<file path="src/rtl/multi_switch_debounce.sv">
// multi_switch_debounce: per-channel 2-flop sync + lockout/stable-wait debounce with rise/fall pulses; long-press hold pulses when DEBOUNCE_HOLD_EN is defined
module multi_switch_debounce #(
  parameter int   CHANNELS        = 4,
  parameter int   DEBOUNCE_CYCLES = 12000,
  parameter int   MODE            = 0,
  parameter logic INIT_VAL        = 1'b0,
  parameter int   HOLD_CYCLES     = 12000000
) (
  input  logic                clk,
  input  logic                rst,
  input  logic [CHANNELS-1:0] raw_in,
  output logic [CHANNELS-1:0] sw_out,
  output logic [CHANNELS-1:0] rise,
  output logic [CHANNELS-1:0] fall,
  output logic [CHANNELS-1:0] hold
);
  localparam int CW = $clog2(DEBOUNCE_CYCLES + 1);
  localparam logic [CW-1:0] LAST = CW'(DEBOUNCE_CYCLES - 1);
  logic [CHANNELS-1:0] s1, s2;
  always_ff @(posedge clk or posedge rst)
    if (rst) begin
      s1 <= {CHANNELS{INIT_VAL}};
      s2 <= {CHANNELS{INIT_VAL}};
    end else begin
      s1 <= raw_in;
      s2 <= s1;
    end
  for (genvar i = 0; i < CHANNELS; i++) begin : g_ch
    logic [CW-1:0] cnt;
    logic q, r, f, take;
    if (MODE == 0) begin : g_lock
      localparam logic [0:0] ARMED = 1'b0, LOCKED = 1'b1;
      logic [0:0] state;
      assign take = state == ARMED && s2[i] != q;
      // re-arm one cycle after the window ends, so accepted edges are DEBOUNCE_CYCLES+1 apart
      always_ff @(posedge clk or posedge rst)
        if (rst) begin
          cnt   <= '0;
          state <= ARMED;
        end else if (take) begin
          cnt   <= '0;
          state <= LOCKED;
        end else if (state == LOCKED) begin
          cnt   <= cnt == LAST ? '0 : cnt + 1'b1;
          state <= cnt == LAST ? ARMED : LOCKED;
        end
    end else begin : g_wait
      assign take = s2[i] != q && cnt == LAST;
      always_ff @(posedge clk or posedge rst)
        if (rst) cnt <= '0;
        else     cnt <= (s2[i] == q || take) ? '0 : cnt + 1'b1;
    end
    always_ff @(posedge clk or posedge rst)
      if (rst) begin
        q <= INIT_VAL;
        r <= 1'b0;
        f <= 1'b0;
      end else begin
        q <= take ? s2[i] : q;
        r <= take & s2[i];
        f <= take & ~s2[i];
      end
    assign sw_out[i] = q;
    assign rise[i]   = r;
    assign fall[i]   = f;
`ifdef DEBOUNCE_HOLD_EN
    localparam int HW = $clog2(HOLD_CYCLES + 1);
    localparam logic [HW-1:0] HLAST = HW'(HOLD_CYCLES - 1);
    logic [HW-1:0] hc;
    logic h;
    // counter parks one past the threshold so the pulse fires once per press
    always_ff @(posedge clk or posedge rst)
      if (rst) begin
        hc <= '0;
        h  <= 1'b0;
      end else begin
        h  <= q && !take && hc == HLAST;
        hc <= !q ? '0 : hc == HLAST + 1'b1 ? hc : hc + 1'b1;
      end
    assign hold[i] = h;
`else
    assign hold[i] = 1'b0;
`endif
  end
`ifndef DEBOUNCE_HOLD_EN
  logic unused_hold_cfg;
  assign unused_hold_cfg = ^HOLD_CYCLES;
`endif
endmodule

</file>
<file path="config.mk">
export PLATFORM = ihp-sg13g2
export DESIGN_NAME = multi_switch_debounce
export DESIGN_NICKNAME = d
export VERILOG_FILES = /design/src/rtl/multi_switch_debounce.sv
export SDC_FILE = /design/constraint.sdc
export NUM_CORES = 1
export LEC_CHECK = 0
export BUFFER_PORTS_ARGS = -buffer_cell sg13g2_buf_4
export CAP_MARGIN = 40
export CORE_UTILIZATION = 60
export CTS_BUF_LIST = sg13g2_buf_8
export DETAILED_ROUTE_END_ITERATION = 7
export GPL_ROUTABILITY_DRIVEN = 0
export PLACE_DENSITY = 0.79
export SLEW_MARGIN = 40
export SYNTH_ARGS = -nofsm -noshare
export SYNTH_HDL_FRONTEND = slang
export SYNTH_SLANG_ARGS = --single-unit
</file>
<file path="constraint.sdc">
create_clock -name clk -period 4.4 [get_ports clk]
set_clock_uncertainty 0.2 [all_clocks]
set_input_delay 0.44 -clock clk [delete_from_list [all_inputs] [get_ports clk]]
set_output_delay 0.44 -clock clk [all_outputs]
set_load 0.01 [all_outputs]
</file>
=== Yosys cells after proc, flatten, opt, wreduce, memory -nomap -nowiden ===
Cells that the tools add are included.

* Register bits after elaboration: 80
* Input port bits: 6
* Output and inout port bits: 16
* Logic and storage cells: 82

* Add/sub/neg operators: 4
* Equality and inequality tests: 8
* Muxes and demuxes: 24
* Bitwise logic cells: 16
* Reduce and logical (&&, ||, !) cells: 8

{| class="wikitable"
|+ Operator list
! cell !! count
|-
| 2-to-1 mux 14 bit || 12
|-
| adder 14 x 1 -> 14 bit (second input constant) || 4
|-
| equality test 14 bit (second input constant) || 4
|-
| 2-to-1 mux 1 bit || 12
|-
| AND 1 bit || 8
|-
| inverter 1 bit || 8
|-
| nonzero test 2 bit || 4
|-
| logical AND 1 bit || 4
|-
| != test 1 bit || 4
|}

=== Longest topological paths before layout ===
Gate-level depths: netlist of the first run.

* Word-level depth: 4
* Gate-level depth with buffers: 6
* Gate-level depth less buffers: 5

=== Worst setup path after synthesis of the first run ===
OpenSTA, ideal clock, no wires.

* Path kind: register to register
* Start: reg g_ch[2].cnt[1]
* End: reg g_ch[2].cnt[10]
* Library setup time: 0.119 ns
* Arrival: 1.042 ns
* Data required time: 4.081 ns
* Path slack: 3.039 ns
* Stages on the path, launching flop included: 7
* Path buffers: 1
* Clock period less this slack: 1.361 ns
* Cell sequence: dfrbpq_1 > and4_1 > and4_1 > buf_8 > nand4_1 > a21o_1 > a21o_1

* Cells in the longest elaborated chain, start to end: 4
* Elaborated cells on any way between the ends: 5
* Classes of those cells: add/sub (1); eq/ne (1); mux (3)

{| class="wikitable"
|+ Ends and longest elaborated chain
! item !! RTL line !! text
|-
| from (decl) || 29 || <nowiki>logic [CW-1:0] cnt;</nowiki>
|-
| from (signal assigned) || 44 || <nowiki>cnt <= cnt == LAST ? '0 : cnt + 1'b1;</nowiki>
|-
| adder 14 x 1 -> 14 bit / equality test 14 bit (equally long branches) || 44 ||
|-
| 2-to-1 mux 14 bit (*) || 44 ||
|-
| 2-to-1 mux 14 bit (*) || 43 || <nowiki>end else if (state == LOCKED) begin</nowiki>
|-
| 2-to-1 mux 14 bit (*) || 40 || <nowiki>end else if (take) begin</nowiki>
|}

Mark *: on every way between the ends. The rest lies on a longest branch, timed or not. The select of a mux whose other input is x is not followed.
A chain may end at the register's enable or synchronous reset.

=== Final worst setup path of the first run ===
* Start: reg g_ch[3].cnt[0]
* End: reg g_ch[3].cnt[13]

* Cells in the longest elaborated chain, start to end: 4
* Elaborated cells on any way between the ends: 5
* Classes of those cells: add/sub (1); eq/ne (1); mux (3)

{| class="wikitable"
|+ Ends and longest elaborated chain
! item !! RTL line
|-
| from (decl) || 29
|-
| from (signal assigned) || 44
|-
| adder 14 x 1 -> 14 bit / equality test 14 bit (equally long branches) || 44
|-
| 2-to-1 mux 14 bit (*) || 44
|-
| 2-to-1 mux 14 bit (*) || 43
|-
| 2-to-1 mux 14 bit (*) || 40
|}

Marked as above.

==> results of run 1 <==
flip-flops by register name (all words and copies together) (netlist names):
name / cells
s2: 4
g_ch.q: 4
s1: 4
g_ch.g_lock.state: 4
g_ch.cnt: 56
g_ch.f: 4
g_ch.r: 4
cell families (layout without fill, tap and decap cells):
group,after synthesis,in the layout,share of synthesized area (%)
other,1,4,0.101
AO/OA/AOI/OAI,91,91,12.9
flip-flops,80,80,54.7
buffers and inverters,68,101,6.43
XOR/XNOR,27,27,5.47
multiplexers,2,2,0.506
AND/OR/NAND/NOR,155,155,19.9
report_power, final:
part	total, mW	switching, mW	internal [mW]
Sequential	1.27	0.107	1.17
Clock	0.454	0.173	0.280
Combinational	0.281	0.147	0.134
routing by layer:
metal	vias up	GRT usage (%)	share of wire (%)
Metal5	-	0	0
Metal4	0	0.0876	3.2
Metal3	67	10.3	44
Metal2	1349	17.6	53
Metal1	1590	-	-
worst max-delay path: cells and delay by family (launching register included):
family	cells	cell delay, ps
simple gates	3	830
compound gates	2	250
flops	1	240
through the flow:
step | util, % | instances | total power, mW | instance area (um2)
after floorplan | - | 427 | 1.48 | 7190
after global placement | 64.0 | 441 | 1.54 | 7380
after detailed placement | 64.0 | 441 | 1.56 | 7380
after CTS | 67.7 | 460 | 2.02 | 7810
after global routing | 67.7 | 460 | 2.10 | 7810
final | 67.7 | 460 | 2.01 | 7810
layout make-up:
cell class	instances	share of cell area [%]
inverter	38	2.65
sequential	80	50.2
clock buffer	17	5.13
tie	4	0.372
multi-input combinational	275	35.6
timing repair buffer	46	6.09
worst paths after layout:
| check | end |
|---|---|
| max | g_ch[3].cnt[13] |
| min | s2[0] |
| max reg2reg | g_ch[3].cnt[13] |
| min reg2reg | s2[0] |
| max in group asynchronous | g_ch[0].cnt[9] |
| min in group asynchronous | g_ch[3].cnt[13] |
synth_stat cells, types with 3 or more instances:
master | count | area, um2
and4_1 | 6 | 87.1
nor3_1 | 13 | 118
buf_1 | 26 | 189
nand3_1 | 15 | 136
nand2b_1 | 6 | 54.4
dfrbpq_1 | 80 | 3920
a21oi_1 | 12 | 109
xor2_1 | 9 | 131
a22oi_1 | 15 | 163
nor3_2 | 3 | 49.0
nor2_1 | 28 | 203
nand2_1 | 36 | 261
and2_1 | 7 | 63.5
and3_1 | 4 | 50.8
nor4_1 | 8 | 87.1
inv_1 | 38 | 207
o21ai_1 | 46 | 417
nor2b_1 | 4 | 36.3
a21o_1 | 15 | 191
nand4_1 | 19 | 207
xnor2_1 | 18 | 261
==> flow_metrics.py, run 1 <==
metrics = {
    "route": {
        "route.metal3.wl_mm": 4.38,
        "drt_iter0_drc": 268,
        "drcViolationCount": 0,
        "detail_route.wl_per_cell_um": 21.7,
        "routed_via_density": 6.53,
        "routed-via-count": 3006,
        "drtPass1Iterations": 5,
        "wl_metal2_mm": 5.28,
        "finalWirelength_mm": 9.98,
        "routed-wl-metal4_um": 319,
        "postRouteAntennaNets": 0,
    },
    "setup_path": {
        "cp-startpoint": "g_ch[3].cnt[0]",
        "critPathRequiredTime_ps": 4310,
        "slowest_delay_ps": 360,
        "r2r_slack_ps": 2760,
        "crit_top_cell": "a21o_1",
        "start_kind": "register",
        "cp_slowest_cell": "nand4_1",
        "path_max_fanout": 8,
        "cp_data_arrival_time_ps": 1550,
        "path_cells": "nand4_1 > nor3_2 > nand3_1 > a21o_1 > a21o_1",
        "end_kind": "register",
        "rr_worst_depth": 5,
        "r2r-start": "g_ch[3].cnt[0]",
        "crit_type": "reg2reg",
    },
    "timing": {
        "period_share_pct": 37.2,
        "setup_viol": 0,
        "fmax_ghz": 0.611,
        "worst_slack_ps": 2760,
        "drv_slew": 0,
        "hold_violations": 0,
        "drv_fanout": 1,
        "finalCriticalPeriod_ps": 1640,
        "fin_tns_setup_ps": 0,
        "slew-limit-headroom_pct": 85.0,
        "holdWs_ps": 4.47,
        "tightestPinTransition_ps": 376,
        "rsz0062_at_grt": "false",
    },
    "grt": {
        "grt_max_degree": 17,
        "first_global_vias": 2892,
        "grt-ovfl-total": 0,
        "grt_usage_pct": 6.77,
        "antenna_found_initial": 0,
        "grt_pass1_wl_mm": 16.8,
    },
    "floorplan": {
        "taps": 0,
        "initial_core_util_pct": 62.1,
        "io_pins": 22,
        "dieArea_mm2": 0.0208,
        "dieWidth_um": 144,
        "rows": 28,
        "coreArea_mm2": 0.0115,
        "die_h_um": 144,
    },
    "finish": {
        "layout_commonest_cell": "dfrbpq_1",
        "drive_gt1_share_pct": 8.26,
        "area_delta_synth_final_pct": 8.99,
        "num_antenna_cells": 0,
        "final_nets": 468,
        "final.fill_count": 535,
        "final_cell_mix": "dfrbpq_1 (80), o21ai_1 (46), inv_1 (38)",
        "seqCellArea_mm2": 0.00392,
        "multi_input_area_mm2": 0.00278,
    },
    "clock_tree": {
        "cts.sinks": 80,
        "cts_resized": 0,
        "cts_max_path_buffers": 2,
        "postCtsSetupRepairBufs": 0,
        "root_buffer": "buf_8",
        "cts_hold_buf": 2,
        "numCtsBuffers": 17,
        "clkLatencyLatePin_ps": 220,
        "tritoncts": "done",
        "clk_pin_slew_worst_paths_ps": 30,
        "htreeDepth": 4,
    },
    "placed_design": {
        "port_buffers": 17,
        "hpwl_mm": 7.23,
        "place_ws_ps": 2540,
    },
    "yosys": {
        "synth.distinct_cells": 31,
        "synth_flop_cell": "dfrbpq_1",
        "ys_warn_count": 1,
        "ys_seq_area_share_pct": 54.7,
        "syn_inst": 424,
        "syn_area_mm2": 0.00717,
        "avgSynthCellArea_um2": 16.9,
        "ys_ff_latch": 80,
    },
    "min_path": {
        "whs_path_depth": 0,
        "hp-start": "s1[0]",
        "min_path_type": "reg2reg",
    },
    "power_and_ir_drop": {
        "p_per_area_mw_per_mm2": 257,
        "ir_worst_vdd_mv": 1.91,
        "p_leak_nw": 281,
    },
    "flow_run": {
        "maxCapViolCount": 0,
    },
    "outcome": {
        "violations": "max-fanout violations",
        "status": "finished with violations",
    },
}
Power figures use the tool's default switching activity.
==> run 2: changes to the inputs <==
Clock period 4.4 ns to 1.7 ns, I/O delays scaled along.
==> flow_metrics.py, run 2 (synthesized netlist as in run 1, its figures left out) <==
metrics = {
    "clock_tree": {
        "postCtsSetupRepairBufs": 0,
        "clk_pin_slew_worst_paths_ps": 30,
        "tritoncts": "done",
        "root_buffer": "buf_8",
        "numCtsBuffers": 17,
        "cts_max_path_buffers": 2,
        "cts.sinks": 80,
        "clkLatencyLatePin_ps": 220,
        "htreeDepth": 4,
    },
    "setup_path": {
        "path_max_fanout": 8,
        "cp_top_family": "simple AND/OR/NAND/NOR gates",
        "crit_type": "reg2reg",
        "crit_buf_inv": 0,
        "r2r_slack_ps": 220,
        "end_kind": "register",
        "slowest_delay_ps": 270,
        "path_cells": "and4_1 > and4_1 > nand4_1 > a21o_1 > a21o_1",
        "cp_slowest_cell": "and4_1",
        "cp_data_arrival_time_ps": 1390,
        "start_kind": "register",
        "critPathRequiredTime_ps": 1610,
    },
    "floorplan": {
        "rows": 28,
        "coreArea_mm2": 0.0115,
        "dieArea_mm2": 0.0208,
        "die_h_um": 144,
        "dieWidth_um": 144,
        "io_pins": 22,
        "taps": 0,
        "initial_core_util_pct": 62.1,
    },
    "timing": {
        "rsz0062_at_grt": "false",
        "fmax_ghz": 0.677,
        "finalCriticalPeriod_ps": 1480,
        "tightestPinTransition_ps": 309,
        "worst_slack_ps": 222,
        "drv_fanout": 1,
        "period_share_pct": 86.9,
        "hold_violations": 1,
        "slew-limit-headroom_pct": 87.7,
        "fin_tns_setup_ps": 0,
        "setup_viol": 0,
        "drv_slew": 0,
        "holdWs_ps": -0.403,
    },
    "finish": {
        "drive_gt1_share_pct": 8.72,
        "final.fill_count": 511,
        "largest-register": "g_ch.cnt",
        "multi_input_area_mm2": 0.00278,
        "num_antenna_cells": 0,
        "largest_reg_flops": 56,
        "final_util_pct": 68.9,
        "area_delta_synth_final_pct": 10.8,
        "layout_commonest_cell": "dfrbpq_1",
        "final_cell_mix": "dfrbpq_1 (80), o21ai_1 (46), inv_1 (37)",
        "final_nets": 478,
        "seqCellArea_mm2": 0.00392,
    },
    "route": {
        "routed-via-count": 3043,
        "routed_via_density": 6.47,
        "detail_route.wl_per_cell_um": 21.6,
        "postRouteAntennaNets": 0,
        "drtPass1Iterations": 4,
        "drt_iter0_drc": 210,
        "drcViolationCount": 0,
        "finalWirelength_mm": 10.2,
    },
    "placed_design": {
        "hpwl_mm": 7.38,
        "place_ws_ps": 241,
        "port_buffers": 17,
    },
    "power_and_ir_drop": {
        "power.total_mw": 5.24,
        "ir_worst_vdd_mv": 5.59,
        "p_leak_nw": 277,
        "p_per_area_mw_per_mm2": 659,
    },
    "grt": {
        "first_global_vias": 3077,
        "grtUsagemetal3_pct": 10.5,
        "use_metal4_pct": 0,
        "gr-usage-metal2_pct": 18.7,
        "antenna_found_initial": 0,
        "grt_max_degree": 17,
        "grt_pass1_wl_mm": 17.6,
        "grt_most_used_layer": "Metal2",
        "grt_usage_pct": 7.04,
        "grt-ovfl-total": 0,
    },
    "outcome": {
        "violations": "negative hold slack, max-fanout violations",
        "status": "finished with violations",
    },
    "flow_run": {
        "maxCapViolCount": 0,
    },
    "min_path": {
        "min_path_type": "reg2reg",
    },
}
-- run 2: final cells by class --
type / count / share of cell area [%]
repair buffers: 56 / 7.63
clock buffers: 17 / 5.05
tie cells: 4 / 0.366
multi-input cells: 275 / 35.0
inverters: 38 / 2.63
flip-flops and latches: 80 / 49.3
-- run 2: worst paths after layout --
| kind | from | endpoint | cells after the start |
|---|---|---|---|
| max | g_ch[2].cnt[0] | g_ch[2].cnt[10] | 5 |
| min | s1[0] | s2[0] | 0 |
| max reg2reg | g_ch[2].cnt[0] | g_ch[2].cnt[10] | 5 |
| min reg2reg | s1[0] | s2[0] | 0 |
| max in group asynchronous | rst | g_ch[0].cnt[5] | 5 |
| min in group asynchronous | rst | g_ch[1].cnt[3] | 3 |
-- run 2: timing repair --
action | 4_1_cts | 5_1_grt
endpoints found under the hold margin | 11 | 0
hold buffers | 8 | 0
endpoints found under the setup margin | 0 | 0
resized for setup | 0 | 0
-- run 2: layer usage --
| layer | up-vias | wire, um | part of all wire [%] |
|---|---|---|---|
| Metal1 | 1601 | - | - |
| Metal2 | 1379 | 5460 | 54 |
| Metal5 | - | 0 | 0 |
| Metal3 | 63 | 4340 | 43 |
| Metal4 | 0 | 353 | 3.5 |
-- run 2: power breakdown --
| group | switching (mW) | total (mW) | internal, mW |
|---|---|---|---|
| Sequential | 0.284 | 3.30 | 3.02 |
| Clock | 0.446 | 1.17 | 0.726 |
| Combinational | 0.406 | 0.763 | 0.357 |
-- run 2: metrics by stage --
stage | hold WS, ps | cell area, um2 | cells
final | -0.403 | 7940 | 470
after global routing | 13.9 | 7940 | 470
after CTS | 3.24 | 7940 | 470
after detailed placement | -11.6 | 7410 | 445
after global placement | -15.8 | 7410 | 445
after floorplan | -16.4 | 7190 | 427
==> run 3: changes to the inputs <==
Settings changed: ABC_CLOCK_PERIOD_IN_PS set to 1700, CORE_UTILIZATION 60 to 50, PLACE_DENSITY 0.79 to 0.67.
==> flow_metrics.py, run 3 (synthesized netlist as in run 1, its figures left out) <==
metrics = {
    "timing": {
        "holdWs_ps": -0.0241,
        "worst_slack_ps": 219,
        "setup_viol": 0,
        "fmax_ghz": 0.675,
        "slew-limit-headroom_pct": 88.5,
        "period_share_pct": 87.1,
        "finalCriticalPeriod_ps": 1480,
        "rsz0062_at_grt": "false",
        "hold_violations": 1,
        "drv_fanout": 1,
        "drv_slew": 0,
        "tightestPinTransition_ps": 288,
        "fin_tns_setup_ps": 0,
    },
    "setup_path": {
        "r2r-start": "g_ch[2].cnt[1]",
        "crit_path_end": "g_ch[2].cnt[10]",
        "path_cells": "and4_1 > and4_1 > nand4_1 > a21o_1 > a21o_1",
        "crit_type": "reg2reg",
        "cp_top_family": "simple AND/OR/NAND/NOR gates",
        "r2r-end": "g_ch[2].cnt[10]",
        "cp_data_arrival_time_ps": 1390,
        "cp.depth": 5,
        "cp-startpoint": "g_ch[2].cnt[1]",
        "slowest_delay_ps": 280,
        "cp_slowest_cell": "and4_1",
        "r2r_slack_ps": 220,
        "crit_buf_inv": 0,
        "critPathRequiredTime_ps": 1610,
        "rr_worst_depth": 5,
        "start_kind": "register",
        "path_max_fanout": 7,
        "end_kind": "register",
    },
    "clock_tree": {
        "clk_pin_slew_worst_paths_ps": 30,
        "cts.sinks": 80,
        "cts_hold_buf": 8,
        "tritoncts": "done",
        "clkLatencyLatePin_ps": 230,
        "numCtsBuffers": 17,
        "cts_resized": 0,
        "root_buffer": "buf_8",
        "cts_max_path_buffers": 2,
        "postCtsSetupRepairBufs": 0,
        "htreeDepth": 4,
    },
    "grt": {
        "grt_pass1_wl_mm": 17.5,
        "grt_usage_pct": 6.21,
        "grt_max_degree": 17,
        "first_global_vias": 3073,
        "antenna_found_initial": 0,
        "grt-ovfl-total": 0,
    },
    "floorplan": {
        "taps": 0,
        "dieWidth_um": 155,
        "rows": 31,
        "dieArea_mm2": 0.0239,
        "io_pins": 22,
        "initial_core_util_pct": 51.4,
        "coreArea_mm2": 0.0139,
        "die_h_um": 155,
    },
    "finish": {
        "area_delta_synth_final_pct": 11.4,
        "final_cell_mix": "dfrbpq_1 (80), o21ai_1 (46), inv_1 (37)",
        "layout_commonest_cell": "dfrbpq_1",
        "final_nets": 481,
        "num_antenna_cells": 0,
        "largest_reg_flops": 56,
        "largest-register": "g_ch.cnt",
        "drive_gt1_share_pct": 9.09,
    },
    "route": {
        "detail_route.wl_per_cell_um": 21.2,
        "drt_iter0_drc": 167,
        "routed_via_density": 6.37,
        "drtPass1Iterations": 4,
        "drcViolationCount": 0,
        "postRouteAntennaNets": 0,
        "finalWirelength_mm": 10.0,
        "routed-via-count": 3013,
    },
    "power_and_ir_drop": {
        "p_per_area_mw_per_mm2": 655,
        "ir_worst_vdd_mv": 8.75,
        "p_leak_nw": 422,
    },
    "placed_design": {
        "port_buffers": 17,
        "hpwl_mm": 7.28,
        "place_ws_ps": 236,
    },
    "min_path": {
        "whs_path_depth": 0,
        "min_path_type": "reg2reg",
    },
    "outcome": {
        "status": "finished with violations",
        "violations": "negative hold slack, max-fanout violations",
    },
    "flow_run": {
        "maxCapViolCount": 0,
    },
}
[run 3: changes by cell type in the layout (fill, tap and decap cells not counted), sizes merged]
cell and delta:
buf +3
[run 3: worst min-delay path by stage]
stage / from / slack, ps / to
finish: s1[0] / -0.02 / s2[0]
global route: s1[0] / 10 / s2[0]
CTS: s1[0] / 6 / s2[0]
detailed placement: s1[2] / -20 / s2[2]
global placement: s1[2] / -20 / s2[2]
floorplan: s1[0] / -20 / s2[0]
[run 3: cell type report]
type                       count  area [um2]
tie                            4        29.0
multi-input combinational    275        2780
sequential                    80        3920
fill                         712        5970
timing repair buffer          59         646
clock buffer                  17         401
inverter                      38         209
[run 3: worst reg2reg max path, stage by stage (launching register included)]
cell	delay, ps
dfrbpq_1	240
and4_1	220
and4_1	280
nand4_1	170
a21o_1	140
a21o_1	110
[run 3: metal layers]
layer | share of wire, % | routed length, um | up-vias | global-route usage [%]
Metal5 | 0 | 0 | - | 0
Metal1 | - | - | 1614 | -
Metal3 | 44 | 4420 | 53 | 9.79
Metal2 | 54 | 5440 | 1346 | 15.7
Metal4 | 1.9 | 188 | 0 | 0
[run 3: power breakdown]
part | switching, mW | total, mW | internal (mW)
logic | 0.385 | 0.745 | 0.359
registers | 0.272 | 3.29 | 3.02
clock network | 0.464 | 1.19 | 0.726
total | 1.12 | 5.23 | 4.10
[run 3: per-stage QoR]
step | util, % | instances | total power, mW | instance area (um2) | hold WS, ps
global route | 57.2 | 473 | 5.47 | 7980 | 9.62
detailed placement | 53.4 | 448 | 4.04 | 7450 | -15.8
finish | 57.2 | 473 | 5.23 | 7980 | -0.0241
CTS | 57.2 | 473 | 5.26 | 7980 | 6.28
global placement | 53.4 | 448 | 4.00 | 7450 | -15.8
floorplan | - | 427 | 3.82 | 7190 | -16.4
